### src/rtl/opsum_pkg.sv
// rtl/opsum_pkg.sv - shared constants and types for the output-psum write-back buffer
// Purpose: array geometry, FSM state type and word-packing constants.
// Ports: none (package).
package opsum_pkg;

  localparam int ROW_NUM  = 32;               // PE rows, one store per row
  localparam int DEPTH    = 4;                // entries per row store
  localparam int LANE_W   = 16;               // one psum entry
  localparam int BEAT_NUM = 2;                // GLB words per row
  localparam int WORD_W   = LANE_W * BEAT_NUM; // one GLB word carries two entries

  typedef enum logic {
    FILL  = 1'b0,
    DRAIN = 1'b1
  } state_t;

endpackage

### src/rtl/opsum_row_store.sv
// rtl/opsum_row_store.sv - one row's 4x16 psum store with beat-select read
// Purpose: holds the psums captured for a single PE row until they are drained.
// Ports:
//   clk, reset  - clock, synchronous active-high reset (clears all entries)
//   clear       - synchronous clear of all entries
//   wr_en       - write wr_data into entry wr_idx
//   wr_idx      - entry index 0..3 (0 = oldest capture)
//   wr_data     - 16-bit psum
//   beat        - 0 selects {entry1, entry0}, 1 selects {entry3, entry2}
//   word        - 32-bit packed read word
module opsum_row_store
  import opsum_pkg::*;
(
  input  logic              clk,
  input  logic              reset,
  input  logic              clear,
  input  logic              wr_en,
  input  logic [1:0]        wr_idx,
  input  logic [LANE_W-1:0] wr_data,
  input  logic              beat,
  output logic [WORD_W-1:0] word
);

  logic [LANE_W-1:0] mem [DEPTH];

  always_ff @(posedge clk) begin
    if (reset || clear) begin
      for (int i = 0; i < DEPTH; i++) begin
        mem[i] <= '0;
      end
    end else if (wr_en) begin
      mem[wr_idx] <= wr_data;
    end
  end

  // Older entry sits in the low half so the GLB can replay words unchanged.
  always_comb begin
    word = beat ? {mem[3], mem[2]} : {mem[1], mem[0]};
  end

endmodule

### src/rtl/opsum_buffer.sv
// rtl/opsum_buffer.sv - output-psum write-back buffer between Reducer and GLB
// Purpose: captures one psum per row per strobe into per-row stores, then drains
// them to the GLB as 32-bit words, two words per active row.
// Ports:
//   clk, reset   - clock, synchronous active-high reset
//   opsum_in     - ROW_NUM x 16-bit psums, row r at [r*16 +: 16]
//   opsum_in_f   - capture strobe for all rows
//   flush        - drain a partially filled buffer
//   row_en       - active row count (0 or >ROW_NUM means ROW_NUM), latched on drain entry
//   buf_ready    - capture will be accepted
//   valid_op     - word valid toward GLB
//   ready_op     - GLB accepts word
//   opsum_out    - packed word toward GLB
//   done         - one-cycle pulse after the final drain handshake
//   ovf_err      - sticky: strobe seen while draining
module opsum_buffer #(
  parameter int ROW_NUM = opsum_pkg::ROW_NUM,
  parameter int DEPTH   = opsum_pkg::DEPTH
) (
  input  logic                  clk,
  input  logic                  reset,
  input  logic [ROW_NUM*16-1:0] opsum_in,
  input  logic                  opsum_in_f,
  input  logic                  flush,
  input  logic [5:0]            row_en,
  output logic                  buf_ready,
  output logic                  valid_op,
  input  logic                  ready_op,
  output logic [31:0]           opsum_out,
  output logic                  done,
  output logic                  ovf_err
);

  import opsum_pkg::state_t;
  import opsum_pkg::FILL;
  import opsum_pkg::DRAIN;
  import opsum_pkg::LANE_W;

  localparam int IDX_W = $clog2(ROW_NUM);

  state_t           state, state_next;
  logic [2:0]       fill_cnt;
  logic [IDX_W-1:0] row_idx;
  logic             beat;
  logic [5:0]       rows;
  logic [5:0]       rows_clamped;

  logic             capture;
  logic             go_drain;
  logic             handshake;
  logic             drain_done;

  logic [31:0]      words [ROW_NUM];

  // ---------------------------------------------------------------- control
  always_comb begin
    capture    = opsum_in_f && (state == FILL);
    // A flush counts a same-cycle capture, so a lone flush on an empty buffer is ignored.
    go_drain   = (state == FILL) &&
                 ((capture && (fill_cnt == 3'(DEPTH - 1))) ||
                  (flush && ((fill_cnt != 3'd0) || capture)));
    handshake  = (state == DRAIN) && ready_op;
    drain_done = handshake && beat && ({1'b0, row_idx} == (rows - 6'd1));
    rows_clamped = ((row_en == 6'd0) || (row_en > 6'(ROW_NUM))) ? 6'(ROW_NUM) : row_en;
  end

  // ---------------------------------------------------------------- FSM
  always_ff @(posedge clk) begin
    if (reset) begin
      state <= FILL;
    end else begin
      state <= state_next;
    end
  end

  always_comb begin
    state_next = state;
    case (state)
      FILL:    if (go_drain)   state_next = DRAIN;
      DRAIN:   if (drain_done) state_next = FILL;
      default: state_next = FILL;
    endcase
  end

  always_comb begin
    buf_ready = (state == FILL);
    valid_op  = (state == DRAIN);
    opsum_out = valid_op ? words[row_idx] : 32'd0;
  end

  // ---------------------------------------------------------------- counters
  always_ff @(posedge clk) begin
    if (reset) begin
      fill_cnt <= '0;
      row_idx  <= '0;
      beat     <= 1'b0;
      rows     <= 6'(ROW_NUM);
      done     <= 1'b0;
      ovf_err  <= 1'b0;
    end else begin
      done <= drain_done;
      if (opsum_in_f && (state == DRAIN)) begin
        ovf_err <= 1'b1;
      end
      if (state == FILL) begin
        if (capture) begin
          fill_cnt <= fill_cnt + 3'd1;
        end
        if (go_drain) begin
          rows    <= rows_clamped;
          row_idx <= '0;
          beat    <= 1'b0;
        end
      end else if (handshake) begin
        if (drain_done) begin
          fill_cnt <= '0;
          row_idx  <= '0;
          beat     <= 1'b0;
        end else begin
          beat <= ~beat;
          if (beat) begin
            row_idx <= row_idx + 1'b1;
          end
        end
      end
    end
  end

  // ---------------------------------------------------------------- row stores
  for (genvar r = 0; r < ROW_NUM; r++) begin : g_row
    opsum_row_store u_store (
      .clk     (clk),
      .reset   (reset),
      .clear   (drain_done),
      .wr_en   (capture),
      .wr_idx  (fill_cnt[1:0]),
      .wr_data (opsum_in[r*LANE_W +: LANE_W]),
      .beat    (beat),
      .word    (words[r])
    );
  end

endmodule
### config.mk
export PLATFORM = ihp-sg13g2
export DESIGN_NAME = opsum_buffer
export DESIGN_NICKNAME = d
export VERILOG_FILES = /design/src/rtl/opsum_pkg.sv /design/src/rtl/opsum_row_store.sv /design/src/rtl/opsum_buffer.sv
export SDC_FILE = /design/constraint.sdc
export NUM_CORES = 2
export LEC_CHECK = 0
export BUFFER_PORTS_ARGS = -buffer_cell sg13g2_buf_2
export CAP_MARGIN = 40
export CORE_MARGIN = 20
export CORE_UTILIZATION = 45
export CTS_CLUSTER_DIAMETER = 100
export DETAILED_ROUTE_END_ITERATION = 16
export PLACE_DENSITY = 0.72
export SKIP_LAST_GASP = 1
export SLEW_MARGIN = 20
export SYNTH_ARGS = -nofsm -noshare
export SYNTH_HDL_FRONTEND = slang
export SYNTH_SLANG_ARGS = --single-unit
### constraint.sdc
create_clock -name clk -period 1.29 [get_ports clk]
set_input_delay 0.0645 -clock clk [delete_from_list [all_inputs] [get_ports clk]]
set_output_delay 0.0645 -clock clk [all_outputs]
set_load 0.02 [all_outputs]
Word-level counts from Yosys, hierarchy flattened
Memories as Yosys holds them, arrays and structs flattened.
Cells that the tools add are included.
Widths: inputs -> output; s select.
{ "word_totals": {"inputBits": 523, "mem_bits_rw": 2048, "output_inout_bits": 36, "regBits": 18, "memories": 32, "word_cells": 258} }
{ "classes": {"n_eq_ne": 5, "magnitude_cmp": 2, "addsub": 3, "n_bitwise": 3, "reduce_logical": 52, "mux": 154} }
{ "memory_table": {"columns": ["memory", "words", "width", "rd", "rd_clocked_by_memory_dff", "wr", "line_no", "rtl"], "rows": [
  ["g_row[0].u_store.mem", 4, 16, 4, 0, 4, "opsum_row_store.sv:24", "logic [LANE_W-1:0] mem [DEPTH];"],
  ["g_row[10].u_store.mem", 4, 16, 4, 0, 4, "opsum_row_store.sv:24", null],
  ["g_row[11].u_store.mem", 4, 16, 4, 0, 4, "opsum_row_store.sv:24", null],
  ["g_row[12].u_store.mem", 4, 16, 4, 0, 4, "opsum_row_store.sv:24", null],
  ["g_row[13].u_store.mem", 4, 16, 4, 0, 4, "opsum_row_store.sv:24", null],
  ["g_row[14].u_store.mem", 4, 16, 4, 0, 4, "opsum_row_store.sv:24", null],
  ["+26 memories", null, null, null, null, null, null, null]
]} }
{ "op_table": {"columns": ["op", "count"], "rows": [
  ["$mux 32", 35],
  ["$mux 16", 32],
  ["$reduce_or 16->1", 32],
  ["$bmux 32 s5", 1],
  ["$mux 2", 32],
  ["$mux 1", 43],
  ["$mux 5", 5],
  ["$mux 3", 4],
  ["$logic_and 1x1->1", 8],
  ["$eq 5x6->1", 1],
  ["$ge 6x6->1 const B", 1],
  ["$gt 6x6->1 const B", 1],
  ["$logic_not 6->1", 1],
  ["$mux 6", 1],
  ["$not 5->6", 1],
  ["$reduce_and 3->1", 2],
  ["$sub 6x1->6 const B", 1],
  ["$add 5x1->5 const B", 1],
  ["$logic_or 1x1->1", 4],
  ["$ne 2x1->1 const B", 2],
  ["$reduce_and 2->1", 2],
  ["$reduce_bool 2->1", 2],
  ["$add 3x1->3 const B", 1],
  ["$eq 3x2->1 const B", 1],
  ["4 further kinds", 5]
]} }

Longest topological paths before layout
{ "logic_depth": {"word_depth": 8, "mapped_depth": 12, "ltp_nobuf": 6} }

Cells and area by module
A second synthesis with hierarchy kept.
{ "unflattened": {"hier_cells": 11780, "hier_area_um2": 201959.7} }
{ "modules_own_cells": {"columns": ["module", "cells_each", "n_inst", "seq_area_each_um2", "area_per_inst_um2"], "rows": [
  ["opsum_row_store", 346, 32, 3135.3, 5787.9],
  ["opsum_buffer", 708, 1, 881.8, 16745.8]
]} }

Worst setup path before layout
Ideal clock, no wire load.
{ "synth_timing": {"path_type": "register to output", "start": "reg row_idx[1]", "end": "out opsum_out[19]", "t_arrival_ns": 1.392, "stages_incl_launch_ff": 9, "setup_slack_ns": -0.166, "path_buffers": 4, "required_ns": 1.226, "cell_sequence": "dfrbpq_1 -> buf_8 -> buf_2 -> buf_4 -> buf_4 -> mux4_1 -> mux4_1 -> nand2_1 -> nand4_1"} }
{ "synth_via": {"elab_chain_len": 5} }
{ "synth_lines": {"columns": ["item", "line_no", "rtl"], "rows": [
  ["start, declared", "opsum_buffer.sv:43", "logic [IDX_W-1:0] row_idx;"],
  ["start signal, assigned", "opsum_buffer.sv:122", "row_idx <= row_idx + 1'b1;"],
  ["$not 5->6 (not written as such)", "opsum_buffer.sv:88", "opsum_out = valid_op ? words[row_idx] : 32'd0;"],
  ["$bmux 32 s5", "opsum_buffer.sv:88", null],
  ["$mux 32 (not written as such) (2 in series)", "opsum_buffer.sv:88", null],
  ["$mux 32", "opsum_buffer.sv:88", null],
  ["end, declared", "opsum_buffer.sv:29", "output logic [31:0] opsum_out,"]
]} }
No other way between the ends. The select of a mux whose other input is x is not followed.

Final worst setup path
{ "layout_timing": {"start": "reg row_idx[1]", "end": "out opsum_out[20]"} }
The elaborated chain is that of the path after synthesis.

==> out/qor.yml <==
status: "finished with violations"
violations: "max-fanout violations, negative setup slack"
cp-start-kind: "flop"
yosys.cell_types.count: 37
worst_pin_slew_ps: 572
die_area_um2: 553000
syn-cell-area_um2: 223000
wirelength_metal2_mm: 305
nets: 16500
p_leak_nw: 15000
setup_viol: 2093
max_cap_violations: 0
tap_cells: 0
fp.dieW_um: 743
critPathRequiredTime_ps: 1230
dr_wl_metal4_mm: 29.0
p_per_area_nw_per_um2: 593
irDropWorstVdd_mv: 25.3
min_path_type: "primary input to flop"
area_growth_pct: 30.9
ios: 559
drive_above_1_share_pct: 26.1
synth_warnings: 1
grt.overflow.total: 0
rows: 185
hold_viol: 0
clock.fmax_mhz: 365
synthFlopType: "dfrbpq_1"
synthCells: 11000
drtPass1Iterations: 5
rsz0062_at_grt: "yes"
crit_path_max_fanout: 6
root_buffer: "buf_16"
skew_ps: 26.2
slew_headroom_pct: 77.2
port_buffers: 558
routed_wl_mm: 594
fanout_violations: 1
clockBufferDepth: 4
layout_common_cells: "2,066 x tiehi, 2,062 x dfrbpq_1, 1,551 x inv_1"
tritoncts: "built"
slew_violations: 0
gp_congestion: 0.533
drt_iter0_drc: 6901
grt_start_max_net_pins: 17
cts_sinks: 2066
cp-end-kind: "primary output"
core_um2: 492000
grt_usage_pct: 13.2
final_util_pct: 59.3
grt_pass1_vias: 99800
post_drt_wl_per_cell_um: 37.1
ys_seq_area_share_pct: 45.4
final.period_utilization_pct: 212
cts_inserted_buffers: 344
stdcell_area_um2: 291000
wl_metal3_mm: 258
crit_arrival_ps: 2670
min_period_ps: 2740
final_common_cell: "tiehi"
cts.reportedPaths.clkPinSlew_ps: 20
synth-seq-cells: 2066
initial_core_util_pct: 45.3
fillers: 23600
grt_first_pass_wirelength_mm: 839
r2r_slack_ps: -900
num_vias: 97400
placed_cell_area_um2: 259000
ant_nets: 0
critical_path_class: "flop to primary output"
clk_latency_ps: 490
antenna_found_initial: 59
viasPerCell: 6.09
h-tree-depth: 6
die_h_um: 743
syn_area_per_cell_um2: 20.3
post-route-drc-count: 0
setup_ws_ps: -1450
hpwl_mm: 462
-- where the power goes --
| group | switching, mW | internal, mW |
|---|---|---|
| Combinational | 8.88 | 9.76 |
| Sequential | 0.838 | 90.2 |
| Clock | 21.5 | 41.7 |
| Total | 31.2 | 142 |
-- through the flow --
step                worst slack (ps)  setup TNS, ps  power (mW)  cells  hold WS, ps
floorplan                      -89.1        -122130         101  13000          185
CTS                            -1660       -1378840         172  15900       0.0762
detailed placement             -1240       -1294220         108  14800          266
finish                         -1450       -1394210         173  16000          184
global placement               -1250       -1132340         108  14800          260
global route                   -1740       -1646880         176  16000         5.69
-- logic make-up after synthesis --
group / Yosys count / share of synthesized area (%)
multiplexers: 627 / 10.2
flip-flops: 2066 / 45.4
AND/OR/NAND/NOR: 2820 / 18.2
XOR/XNOR: 6 / 0.0391
other: 1 / 0.00326
AO/OA/AOI/OAI: 2269 / 12.5
buffers and inverters: 3167 / 13.6
-- area by class of cell --
class	instances	area, µm²	share of cell area [%]
clock buffer	371	16800	5.75
clock inverter	6	41.7	0.0143
antenna	13	70.8	0.0243
sequential	2066	101000	34.7
multi-input combinational	5722	91500	31.4
tie	2066	15000	5.14
timing repair buffer	4193	58500	20.1
inverter	1550	8440	2.90
-- path summary, 6_finish.rpt --
path,start,to,cells past startpoint
max reg2reg,row_idx[1],g_row[9].u_store.mem[2][11],15
min reg2reg,g_row[21].u_store.mem[3][14],g_row[21].u_store.mem[3][14],2
max,row_idx[1],opsum_out[20],13
min,opsum_in[345],g_row[21].u_store.mem[3][9],4
-- cells in the mapped netlist (all sizes together) (46+ instances only) --
| library cell | number | area share, % |
|---|---|---|
| a21oi | 553 | 2.9 |
| dfrbpq | 2066 | 45 |
| nor4 | 1543 | 14 |
| a22oi | 69 | 0.34 |
| a21o | 1543 | 8.8 |
| nand2 | 1094 | 3.6 |
| buf | 1617 | 9.8 |
| mux4 | 567 | 9.7 |
| nor2 | 46 | 0.15 |
| inv | 1550 | 3.8 |
| o21ai | 84 | 0.34 |
| mux2 | 60 | 0.49 |
-- critical path, stage by stage, from the launching register on --
cell and delay [ps]:
dfrbpq_2 240, buf_16 110, buf_16 80, mux4_1 190, and2_1 100, a21oi_2 40
buf_8 90, o21ai_1 260, buf_4 200, a221oi_1 120, buf_2 120, o21ai_1 330
buf_4 210, buf_8 80
-- registers in the layout, indices dropped and copies added, names as in the netlist --
| register | flops |
|---|---|
| beat | 1 |
| done | 1 |
| fill_cnt | 3 |
| g_row.u_store.mem | 2048 |
| ovf_err | 1 |
| row_idx | 5 |
| rows | 6 |
| valid_op | 1 |
-- repair_timing --
item	4_1_cts	5_1_grt
hold endpoints to repair	2061	1
resized for setup	212	133
endpoints found under the setup margin	2092	2098
pin swaps	64	61
hold buffers	680	1
setup buffers	38	64
-- metal layers --
metal,track usage (%),share of wire [%],vias to the layer above
Metal5,0.0634,0.23,-
Metal4,0.749,4.9,99
Metal3,21.0,43,3168
Metal2,32.1,51,46000
Metal1,-,-,48100
Note: power is estimated with default switching activity, not from simulation.
